<file path="config.mk">
export PLATFORM = asap7
export DESIGN_NAME = adder_pipe_flat
export DESIGN_NICKNAME = d
export VERILOG_FILES = /design/src/rtl/adder_pipe_if.sv /design/src/rtl/adder_pipe.sv /design/src/flat_wrapper.sv
export SDC_FILE = /design/constraint.sdc
export NUM_CORES = 1
export LEC_CHECK = 0
export BUFFER_PORTS_ARGS = -buffer_cell BUFx2_ASAP7_75t_R
export CAP_MARGIN = 5
export CELL_PAD_IN_SITES_DETAIL_PLACEMENT = 1
export CELL_PAD_IN_SITES_GLOBAL_PLACEMENT = 1
export CORE_MARGIN = 1
export CORE_UTILIZATION = 39
export CORNER = BC
export DETAILED_ROUTE_END_ITERATION = 7
export PLACE_DENSITY_LB_ADDON = 0.12
export SLEW_MARGIN = 20
export SYNTH_ARGS = -nofsm -noshare
export SYNTH_HDL_FRONTEND = slang
export SYNTH_SLANG_ARGS = --single-unit
</file>
<file path="constraint.sdc">
# times in ps, capacitances in fF
create_clock -name clk -period 185 [get_ports clk]
set_input_delay 18.5 -clock clk [delete_from_list [all_inputs] [get_ports clk]]
set_output_delay 18.5 -clock clk [all_outputs]
set_load 2 [all_outputs]
</file>
<file path="src/rtl/adder_pipe_if.sv">
// adder_pipe streaming bus: operation request side and result side,
// each with its own valid/ready handshake.
interface adder_pipe_if #(
  parameter int WIDTH = 8
);
  logic             in_valid;
  logic             in_ready;
  logic [WIDTH-1:0] operand_a;
  logic [WIDTH-1:0] operand_b;
  logic             sub;
  logic             carry_in;
  logic             out_valid;
  logic             out_ready;
  logic [WIDTH-1:0] sum;
  logic             carry_out;
  logic             overflow;

  modport master (
    output in_valid, operand_a, operand_b,
    output sub, carry_in, out_ready,
    input  in_ready, out_valid, sum,
    input  carry_out, overflow
  );

  modport slave (
    input  in_valid, operand_a, operand_b,
    input  sub, carry_in, out_ready,
    output in_ready, out_valid, sum,
    output carry_out, overflow
  );
endinterface

</file>
<file path="src/rtl/adder_pipe.sv">
// Pipelined add/subtract: the carry chain is cut into STAGES chunks,
// one chunk resolved per register stage, whole pipe stalls together.
module adder_pipe #(
  parameter int WIDTH  = 8,
  parameter int STAGES = 2
) (
  input logic        clk,
  input logic        rst,
  adder_pipe_if.slave bus
);

  localparam int C = WIDTH / STAGES;

  typedef struct packed {
    logic             v;
    logic             c;
    logic [WIDTH-1:0] a;
    logic [WIDTH-1:0] b;
    logic [WIDTH-1:0] s;
  } stage_t;

  stage_t st_q [STAGES];
  stage_t st_n [STAGES];
  stage_t src;
  stage_t lst;
  logic   ov_q;
  logic   ov_n;
  logic   advance;

  function automatic stage_t chunk_add(
    input stage_t x,
    input int     k
  );
    stage_t     r;
    logic [C:0] p;
    p = {1'b0, x.a[k*C +: C]}
      + {1'b0, x.b[k*C +: C]}
      + {{C{1'b0}}, x.c};
    r = x;
    r.s[k*C +: C] = p[C-1:0];
    r.c = p[C];
    return r;
  endfunction

  always_comb begin
    src       = '0;
    src.v     = bus.in_valid;
    src.a     = bus.operand_a;
    src.b     = bus.operand_b ^ {WIDTH{bus.sub}};
    src.c     = bus.sub | bus.carry_in;
    st_n[0]   = chunk_add(src, 0);
    for (int k = 1; k < STAGES; k++) begin
      st_n[k] = chunk_add(st_q[k-1], k);
    end
    // overflow only needs the operand MSBs that rode along with the data
    lst  = st_n[STAGES-1];
    ov_n = (lst.a[WIDTH-1] == lst.b[WIDTH-1])
        && (lst.s[WIDTH-1] != lst.a[WIDTH-1]);
  end

  assign advance       = !st_q[STAGES-1].v || bus.out_ready;
  assign bus.in_ready  = advance;
  assign bus.out_valid = st_q[STAGES-1].v;
  assign bus.sum       = st_q[STAGES-1].s;
  assign bus.carry_out = st_q[STAGES-1].c;
  assign bus.overflow  = ov_q;

  always_ff @(posedge clk) begin
    if (rst) begin
      for (int k = 0; k < STAGES; k++) begin
        st_q[k] <= '0;
      end
      ov_q <= 1'b0;
    end else if (advance) begin
      for (int k = 0; k < STAGES; k++) begin
        st_q[k] <= st_n[k];
      end
      ov_q <= ov_n;
    end
  end

endmodule

</file>
<file path="src/flat_wrapper.sv">
// flat-port wrapper written by rule: the top's interface ports become plain ports
module adder_pipe_flat 
#(
  parameter int WIDTH  = 8,
  parameter int STAGES = 2
)
  (clk, rst, bus_in_valid, bus_operand_a, bus_operand_b, bus_sub, bus_carry_in, bus_out_ready, bus_in_ready, bus_out_valid, bus_sum, bus_carry_out, bus_overflow);
  adder_pipe_if #(.WIDTH(WIDTH)) bus_i ();
  input logic clk;
  input logic rst;
  input wire logic [$bits(bus_i.in_valid)-1:0] bus_in_valid;
  input wire logic [$bits(bus_i.operand_a)-1:0] bus_operand_a;
  input wire logic [$bits(bus_i.operand_b)-1:0] bus_operand_b;
  input wire logic [$bits(bus_i.sub)-1:0] bus_sub;
  input wire logic [$bits(bus_i.carry_in)-1:0] bus_carry_in;
  input wire logic [$bits(bus_i.out_ready)-1:0] bus_out_ready;
  output wire logic [$bits(bus_i.in_ready)-1:0] bus_in_ready;
  output wire logic [$bits(bus_i.out_valid)-1:0] bus_out_valid;
  output wire logic [$bits(bus_i.sum)-1:0] bus_sum;
  output wire logic [$bits(bus_i.carry_out)-1:0] bus_carry_out;
  output wire logic [$bits(bus_i.overflow)-1:0] bus_overflow;
  assign bus_i.in_valid = bus_in_valid;
  assign bus_i.operand_a = bus_operand_a;
  assign bus_i.operand_b = bus_operand_b;
  assign bus_i.sub = bus_sub;
  assign bus_i.carry_in = bus_carry_in;
  assign bus_i.out_ready = bus_out_ready;
  assign bus_in_ready = bus_i.in_ready;
  assign bus_out_valid = bus_i.out_valid;
  assign bus_sum = bus_i.sum;
  assign bus_carry_out = bus_i.carry_out;
  assign bus_overflow = bus_i.overflow;
  adder_pipe #(.WIDTH(WIDTH), .STAGES(STAGES)) u_core (.clk(clk), .rst(rst), .bus(bus_i));
endmodule
</file>
==> run metrics, run 1 <==
leading cell types by total area after synthesis=DFFHQNx1 (36%), OA211x2 (11%), NAND2x1 (6.8%), XNOR2x2 (5.5%), INVx1 (5.1%); clock latency on the worst-skew pair=39 ps; post-detail-place hpwl=305 um; Hold Crit Depth=3; critical path startpoint category=flip-flop; RSZ-0062 raised after global routing=yes; Root Buffer=BUFx2; crit path capture type=flip-flop; largest net degree at the start of global routing=19; area of the multi-input gates=10.92 um2; Reg clk slew, reported paths=35 ps; Syn Nets=182; CP required=216 ps; CTS H-Tree Depth=1; Final Routed Wirelength=363 um; synth cell count leaders=DFFHQNx1 (25), INVx1 (24), OA211x2 (19), NAND2x1 (16), BUFx2 (11); CTS tree=done; Port-buffer cells=33; layout net count=225; final critical-path required period=186.4 ps; CTS Buffer Depth=2; type of the most critical hold path=input port to flip-flop; leak pwr=16.64 nW; reg2reg path depth=7; f_max=5.364 GHz; CTS buffer count=3; pwr/cell area=20560 mW/mm2; DRT antenna net count=0; GPL Wtd Cong=0.5093; Post-Syn Area=20.51 um2; top_reg_cell synth=DFFHQNx1; Seq cells post-synth=25; status=complete, but fails checks; clock net sink count=25; Vias=1382; r2r endpoint=u_core.st_q[0][33]$_SDFFCE_PN0P_; Synth top area share=35.54%; fraction of layout cells with a size suffix above 1=53.81%; Max Clock Skew=4.240 ps; vias in the first global route=1460; Routed WL per cell=1.458 um; Fillers=366; Cell variety after synth=31; FP Rows=26; full die area=85.60 um2; count leader, synth=DFFHQNx1; post-route clock period utilization=100.8%; setup ws final=-1.442 ps; setup violators final=1; Worst setup startpoint=u_core.st_q[0][24]$_SDFFCE_PN0P_; worst hold endpoint=u_core.st_q[0][32]$_SDFFCE_PN0P_; Hold Slack=5.403 ps; post-synthesis cell count=155; Rel. slew slack=79.14%; failing checks=negative setup slack; Post-DP Area=24.12 um2; worst reg2reg path startpoint=u_core.st_q[0][24]$_SDFFCE_PN0P_; 1st-pass router iterations=2; Mapped Avg Cell Area=0.1323 um2; Ys Warns=1; max-slew violation count=0; Detailed Route Iter0 Violations=26; CP Class=flip-flop to flip-flop; Peak VDD IR=4.537 mV; Slew @ Worst Pin=66.74 ps; Arrival @ worst endpoint=217 ps; I/O pin cnt=34; Area Overhead vs Synth=23.45%; drt drc=0; worst hold start=bus_out_ready; Die Height=9.252 um; Max Fanout on Critical Path=2; design area=25.33 um2; Synth area leader=DFFHQNx1; vias per cell=5.550; internal reg-to-reg setup slack=-1 ps; Max-Cap Viols=0; fraction of registers with async set/reset=0%; ANT cells=0; GRT Resource Usage Total=5.487%; chip width=9.252 um; Initial Utilization=40.69%; final hold vios=0; sequential fraction of the synthesis area=35.54%; total grt overflow=0; Core Area=50.42 um2; Storage cell area=7.290 um2; first-pass GRT wire length=620 um
state kept, by name (all words and copies together), names as in the netlist:
signal,flops
u_core.st_q,24
u_core.bus.overflow,1
power by group:
group	internal, W	leakage, nW	switching (W)	total, W
Clock	0.0000282	0.228	0.0000717	0.0000998
Sequential	0.000235	4.01	0.0000145	0.000249
Combinational	0.0000965	12.4	0.0000751	0.000172
Total	0.000359	16.6	0.000161	0.000521
repair_timing:
item,4_1_cts,5_1_grt
setup buffers,1,4
endpoints found under the hold margin,5,0
hold buffers,5,0
resized for setup,3,1
pin swaps,7,3
setup endpoints to repair,3,4
per-layer routing:
layer,global-route usage (%),vias up,wire length (um)
M7,0,-,0
M3,11.86,52,186
M4,1.700,19,21
M1,-,566,-
M5,2.613,0,19
M2,10.42,745,135
M6,0,0,0
critical path, cell delays in order, from the launching register on:
cell      delay, ps
DFFHQNx1         46
INVx2            10
FAx1             17
MAJx2            24
OAI21x1          14
FAx1             37
NAND2x1          11
OA211x2          20
how the worst max path moves through the flow:
stage | end | slack (ps)
5_1_grt | u_core.st_q[0][33]$_SDFFCE_PN0P_ | -8
6_report | u_core.st_q[0][33]$_SDFFCE_PN0P_ | -1
3_3_place_gp | u_core.st_q[0][24]$_SDFFCE_PN0P_ | -12
2_1_floorplan | u_core.st_q[0][33]$_SDFFCE_PN0P_ | -9
4_1_cts | u_core.st_q[0][33]$_SDFFCE_PN0P_ | -4
3_5_place_dp | u_core.st_q[0][24]$_SDFFCE_PN0P_ | -16
metrics by stage:
step,std cells,total power [W],setup TNS [ps],worst slack [ps],util (%)
after CTS,245,0.0005233,-4.386,-3.858,49.48
after global placement,235,0.0004223,-38.35,-11.78,47.83
after detailed placement,235,0.0004249,-52.36,-16.15,47.83
after global routing,249,0.0005379,-15.14,-7.590,50.23
final,249,0.0005206,-1.442,-1.442,50.23
after floorplan,155,0.0003930,-24.90,-8.853,-
layout by cell type (no fill, tap or decap), types with 2 or more instances in the layout:
cell type,n
OA211x2,19
INVx2,3
XNOR2x2,7
NAND3x1,2
OR3x1,6
INVx1,22
FAx1,5
OAI22x1,2
MAJx2,4
BUFx3,13
OAI21x1,3
AND2x2,3
BUFx2,41
DFFHQNx1,25
NAND2x1,16
AOI21x1,2
XOR2x2,4
OR2x2,5
XNOR2x1,2
kinds of logic after synthesis:
family                   after synthesis  synth area share [%]
adder cells (fa/ha/maj)                9                 7.534
flip-flops                            25                 35.54
AND/OR/NAND/NOR                       38                 17.84
AO/OA/AOI/OAI                         30                 17.56
buffers and inverters                 40                 11.23
XOR/XNOR                              13                 10.31
cell type report:
class	count	area share, %
clock buffer	3	0.8636
inverter	26	4.893
sequential	25	28.79
multi-input combinational	90	43.12
timing repair buffer	52	15.89
clock inverter	1	0.4606
tap	52	5.987
Power figures use the tool's default switching activity.
==> run 2: changes to the inputs <==
- CORE_UTILIZATION: 39 -> 46
- clock period: 185 -> 230 ps (I/O delays scaled with it)
==> run metrics, run 2 (same netlist as run 1, synthesis figures left out) <==
layout net count=212 (-5.8%); vias in the first global route=1440 (-1.4%); Arrival @ worst endpoint=233 ps (+16 ps); Initial Utilization=47.66% (+7.0 points); Core Area=43.04 um2 (-15%); Max-Cap Viols=0 (unchanged); Vias=1324 (-4.2%); most used cell, CP=FAx1; Reg clk slew, reported paths=35 ps (about the same); Post-DP Area=23.46 um2 (-2.7%); I/O pin cnt=34 (unchanged); Root Buffer=BUFx2; design area=24.33 um2 (-3.9%); final critical-path required period=204.2 ps (+17.77 ps); full die area=75.31 um2 (-12%); drt drc=0 (unchanged); post-CTS setup buffers=0 (-1); leak pwr=15.52 nW (-6.7%); fraction of layout cells with a size suffix above 1=49.46% (-4.4 points); post-detail-place hpwl=280.7 um (-8.0%); FP Rows=24 (-7.7%); clock latency on the worst-skew pair=39 ps (about the same); Top reg by flops=u_core.st_q; Largest register FFs=24 (unchanged); Slew @ Worst Pin=93.21 ps (+26.47 ps); Port-buffer cells=33 (unchanged); CTS tree=done; Area Overhead vs Synth=18.62%; commonest non-fill, non-tap cell in the layout=BUFx2; WP buf/inv=1 (unchanged); Die Height=8.678 um (-6.2%); pwr/cell area=18910 mW/mm2 (-8.0%); crit path cell chain=INVx1 -> FAx1 -> MAJx2 -> OAI21x1 -> FAx1 -> NAND2x1 -> OA211x2; largest net degree at the start of global routing=27 (+8); total grt overflow=0 (unchanged); RSZ-0062 raised after global routing=no; CP required=259 ps (+43 ps); Max Fanout on Critical Path=3 (+1); DRT antenna net count=0 (unchanged); clock net sink count=25 (unchanged); max-slew violation count=0 (unchanged); cell family with most CP delay=adder cells; CTS buffer count=3 (unchanged); Detailed Route Iter0 Violations=36 (+38%); Rel. slew slack=70.87% (-8.3 points); Fillers=314 (-14%); setup ws final=25.78 ps (+27.23 ps); vias per cell=5.707 (+2.8%); most frequent cells in the layout=BUFx2 (39), DFFHQNx1 (25), INVx1 (24); chip width=8.678 um (-6.2%); Routed WL per cell=1.478 um (+1.4%); first-pass GRT wire length=599 um (-3.4%); setup violators final=0 (-1); crit-path max cell delay=40 ps (-6 ps); 1st-pass router iterations=3 (+1); GPL Wtd Cong=0.4861 (-4.6%); final hold vios=0 (unchanged); CP Class=flip-flop to flip-flop; critical path's slowest cell=DFFHQNx1; crit path capture type=flip-flop; CTS H-Tree Depth=1 (unchanged); GRT Resource Usage Total=6.093% (+0.61 points); f_max=4.897 GHz (-8.7%); total negative slack=0 ps (+1.442 ps); critical path startpoint category=flip-flop; Final Routed Wirelength=343 um (-5.5%); post-route clock period utilization=88.79% (-12 points); CTS Buffer Depth=2 (unchanged); Max Clock Skew=4.872 ps (+0.6321 ps); status=finished, final reports clean; type of the most critical hold path=input port to flip-flop; Placement Setup Slack=17.90 ps (+34.05 ps); Peak VDD IR=4.183 mV (-7.8%); ANT cells=0 (unchanged)
-- run 2: changes by cell type in the layout (fill, tap and decap cells not counted), sizes merged --
cell and change:
BUF -12, INV -1
-- run 2: area by class of cell --
type                    instances  area, um2  share of cell area [%]
clock buffers                   4     0.6561                   2.696
inverters                      26      1.181                   4.853
multi-input cells              90      10.92                   44.88
flip-flops and latches         25      7.290                   29.96
well taps                      48      1.400                   5.752
repair buffers                 39      2.887                   11.86
-- run 2: path summary, 6_finish.rpt --
path              cells past startpoint                               end  slack, ps                              from
setup reg to reg                      7  u_core.st_q[0][33]$_SDFFCE_PN0P_         26  u_core.st_q[0][20]$_SDFFCE_PN0P_
setup / recovery                      7  u_core.st_q[0][33]$_SDFFCE_PN0P_         26  u_core.st_q[0][20]$_SDFFCE_PN0P_
hold reg to reg                       1  u_core.bus.overflow$_SDFFE_PP0P_         36  u_core.bus.overflow$_SDFFE_PP0P_
hold / removal                        3  u_core.st_q[0][51]$_SDFFCE_PN0P_          2                               rst
-- run 2: metrics by stage --
step / cells / hold WS [ps] / total power (W) / utilization [%]
floorplan: 155 / 17.73 / 0.0003152 / -
global placement: 225 / 34.53 / 0.0003342 / 54.51
detailed placement: 225 / 34.64 / 0.0003362 / 54.51
CTS: 230 / 1.741 / 0.0004617 / 56.20
global route: 232 / 0.3524 / 0.0004743 / 56.54
finish: 232 / 1.800 / 0.0004601 / 56.54
-- run 2: where the power goes --
| part | switching (W) | leakage (nW) | internal [W] |
|---|---|---|---|
| sequential | 0.0000127 | 4.01 | 0.000189 |
| clock | 0.0000544 | 0.587 | 0.0000759 |
| combinational | 0.0000569 | 10.9 | 0.0000715 |
| total | 0.000124 | 15.5 | 0.000336 |
-- run 2: what timing repair did --
action	in CTS	in global routing
hold buffers	1	2
resized for setup	0	0
hold endpoints to repair	2	2
-- run 2: layer usage --
| metal | wire (um) | part of all wire [%] | vias up | GRT usage, % |
|---|---|---|---|---|
| M5 | 21 | 6.1 | 0 | 3.111 |
| M2 | 128 | 37 | 710 | 11.92 |
| M7 | 0 | 0 | - | 0 |
| M4 | 24 | 7.0 | 17 | 2.323 |
| M3 | 169 | 49 | 56 | 12.39 |
| M1 | - | - | 541 | - |
| M6 | 0 | 0 | 0 | 0 |
-- run 2: worst register-to-register path, stage by stage, from the launching register on --
cell	delay (ps)
DFFHQNx1	40
INVx1	14
FAx1	26
MAJx2	26
OAI21x1	17
FAx1	38
NAND2x1	13
OA211x2	20
==> run 3: changes to the inputs <==
- CORE_UTILIZATION: 46 -> 43
- clock period: 230 -> 225 ps (I/O delays scaled with it)
==> run metrics, run 3 (same netlist as run 1, synthesis figures left out) <==
status=finished, final reports clean; final critical-path required period=204.9 ps (+0.7166 ps); Port-buffer cells=33 (unchanged); Max Clock Skew=3.519 ps (-1.353 ps); Initial Utilization=44.32% (-3.3 points); clock power share=23.1% (-5.2 points); max-slew violation count=0 (unchanged); Sw Ratio=28.17% (+1.2 points); Int Power=0.0003139 W (-6.6%); Peak VDD IR=4.871 mV (+16%); Max-Cap Viols=0 (unchanged); DRT antenna net count=0 (unchanged); worst hold start=bus_in_valid; commonest non-fill, non-tap cell in the layout=BUFx2; ANT cells=0 (unchanged); GR Util M4=1.731% (-0.59 points); Root Buffer=BUFx2; vias per cell=5.750 (+0.76%); CP Class=flip-flop to flip-flop; clock latency on the worst-skew pair=37 ps (about the same); fraction of layout cells with a size suffix above 1=48.90% (-0.56 points); post_cts resized=0 (unchanged); setup violators final=0 (unchanged); Hold Crit Depth=2 (-1); CTS tree=done; GRT Resource Usage Total=5.834% (-0.26 points); Detailed Route Iter0 Violations=15 (-58%); critical path startpoint category=flip-flop; total grt overflow=0 (unchanged); GPL Wtd Cong=0.4917 (+1.2%); critical path's slowest cell=DFFHQNx1; Reg clk slew, reported paths=32 ps (-3 ps); largest net degree at the start of global routing=27 (unchanged); RSZ-0062 raised after global routing=no; post-route clock period utilization=91.08% (+2.3 points); crit-path max cell delay=39 ps (about the same); crit path cell chain=INVx1 -> FAx1 -> MAJx2 -> OAI21x1 -> FAx1 -> NAND2x1 -> OA211x2; most frequent cells in the layout=BUFx2 (37), DFFHQNx1 (25), INVx1 (24); f_max=4.880 GHz (-0.35%); first-pass GRT wire length=593 um (-1.0%); Vias=1334 (+0.76%); clock net sink count=25 (unchanged); worst reg2reg path startpoint=u_core.st_q[0][20]$_SDFFCE_PN0P_; CTS Buffer Depth=2 (unchanged); Comb pwr share=29.9% (+2.0 points); CTS buffer count=3 (unchanged); pwr/cell area=18180 mW/mm2 (-3.9%); reg2reg path depth=7 (unchanged); Largest register FFs=24 (unchanged); most used cell, CP=FAx1; drt drc=0 (unchanged); total negative slack=0 ps (unchanged); hold buffers post-CTS=1 (unchanged); layout net count=210 (-0.94%); Final Routed Wirelength=342 um (-0.29%); CP required=254 ps (-5 ps); Hold Slack=3.148 ps (+1.348 ps); final hold vios=0 (unchanged); Core Area=46.29 um2 (+7.6%); Routed WL per cell=1.474 um (-0.29%); M2 usage=11.71% (-0.21 points); Arrival @ worst endpoint=234 ps (about the same); worst hold endpoint=u_core.st_q[0][25]$_SDFFCE_PN0P_; r2r endpoint=u_core.st_q[0][33]$_SDFFCE_PN0P_; Max Fanout on Critical Path=3 (unchanged); Area Overhead vs Synth=17.20%; Sequential Power Share=47.1% (+3.3 points); Die Height=8.907 um (+2.6%); post-CTS setup buffers=0 (unchanged); crit path capture type=flip-flop; 1st-pass router iterations=2 (-1); cell family with most CP delay=adder cells; CTS H-Tree Depth=1 (unchanged); leak pwr=15.20 nW (-2.0%); FP Rows=25 (+4.2%); WP buf/inv=1 (unchanged); Top reg by flops=u_core.st_q; grt M3 use=12.45% (+0.064 points); Rel. slew slack=69.88% (-0.99 points); GRT busiest layer=M3; vias in the first global route=1427 (-0.90%); internal reg-to-reg setup slack=20 ps (-6 ps); Net Switching=0.0001231 W (-0.77%); post-detail-place hpwl=281.6 um (+0.32%); chip width=8.907 um (+2.6%); full die area=79.33 um2 (+5.3%); type of the most critical hold path=input port to flip-flop; Slew @ Worst Pin=96.37 ps (+3.156 ps); I/O pin cnt=34 (unchanged)
run 3: per-stage QoR:
| step | power [W] | area, um2 | utilization, % | setup WS, ps | instances |
|---|---|---|---|---|---|
| floorplan | 0.0003222 | 20.51 | - | 20.17 | 155 |
| global placement | 0.0003413 | 23.52 | 50.80 | 16.58 | 227 |
| detailed placement | 0.0003435 | 23.52 | 50.80 | 13.93 | 227 |
| CTS | 0.0004402 | 24.04 | 51.94 | 19.16 | 232 |
| global route | 0.0004505 | 24.04 | 51.94 | 9.144 | 232 |
| finish | 0.0004370 | 24.04 | 51.94 | 20.07 | 232 |
run 3: worst max path at each step:
| stage | from | end | slack, ps | cells after the start |
|---|---|---|---|---|
| detailed placement | bus_sub | u_core.st_q[0][3]$_SDFFCE_PN0P_ | 14 | 8 |
| global placement | bus_sub | u_core.st_q[0][3]$_SDFFCE_PN0P_ | 17 | 8 |
| CTS | u_core.st_q[0][20]$_SDFFCE_PN0P_ | u_core.st_q[0][33]$_SDFFCE_PN0P_ | 19 | 7 |
| global route | u_core.st_q[0][20]$_SDFFCE_PN0P_ | u_core.st_q[0][33]$_SDFFCE_PN0P_ | 9 | 7 |
| floorplan | bus_sub | u_core.st_q[0][3]$_SDFFCE_PN0P_ | 20 | 8 |
| finish | u_core.st_q[0][20]$_SDFFCE_PN0P_ | u_core.st_q[0][33]$_SDFFCE_PN0P_ | 20 | 7 |
run 3: area by class of cell:
type                            count  area, um2
Clock buffer                        4     0.4520
Fill cell                         356      22.25
Inverter                           26      1.181
Multi-Input combinational cell     90      10.92
Sequential cell                    25      7.290
Tap cell                           50      1.458
Timing Repair Buffer               37      2.741
run 3: power groups by stage:
stage / registers [W] / logic [W] / clock network [W]
floorplan: 0.000211 / 0.000111 / 0
global placement: 0.000212 / 0.000130 / 0
detailed placement: 0.000212 / 0.000131 / 0
CTS: 0.000206 / 0.000132 / 0.000102
global route: 0.000207 / 0.000138 / 0.000106
finish: 0.000206 / 0.000131 / 0.000101
run 3: metal layers:
metal	wire length [um]	part of all wire, %
M2	130	38
M3	167	49
M4	26	7.6
M5	17	5.0
M6	0	0
M7	0	0
run 3: worst reg2reg max path, stage by stage, from the launching register on:
cell      delay, ps
DFFHQNx1         39
INVx1            14
FAx1             27
MAJx2            27
OAI21x1          17
FAx1             39
NAND2x1          13
OA211x2          21
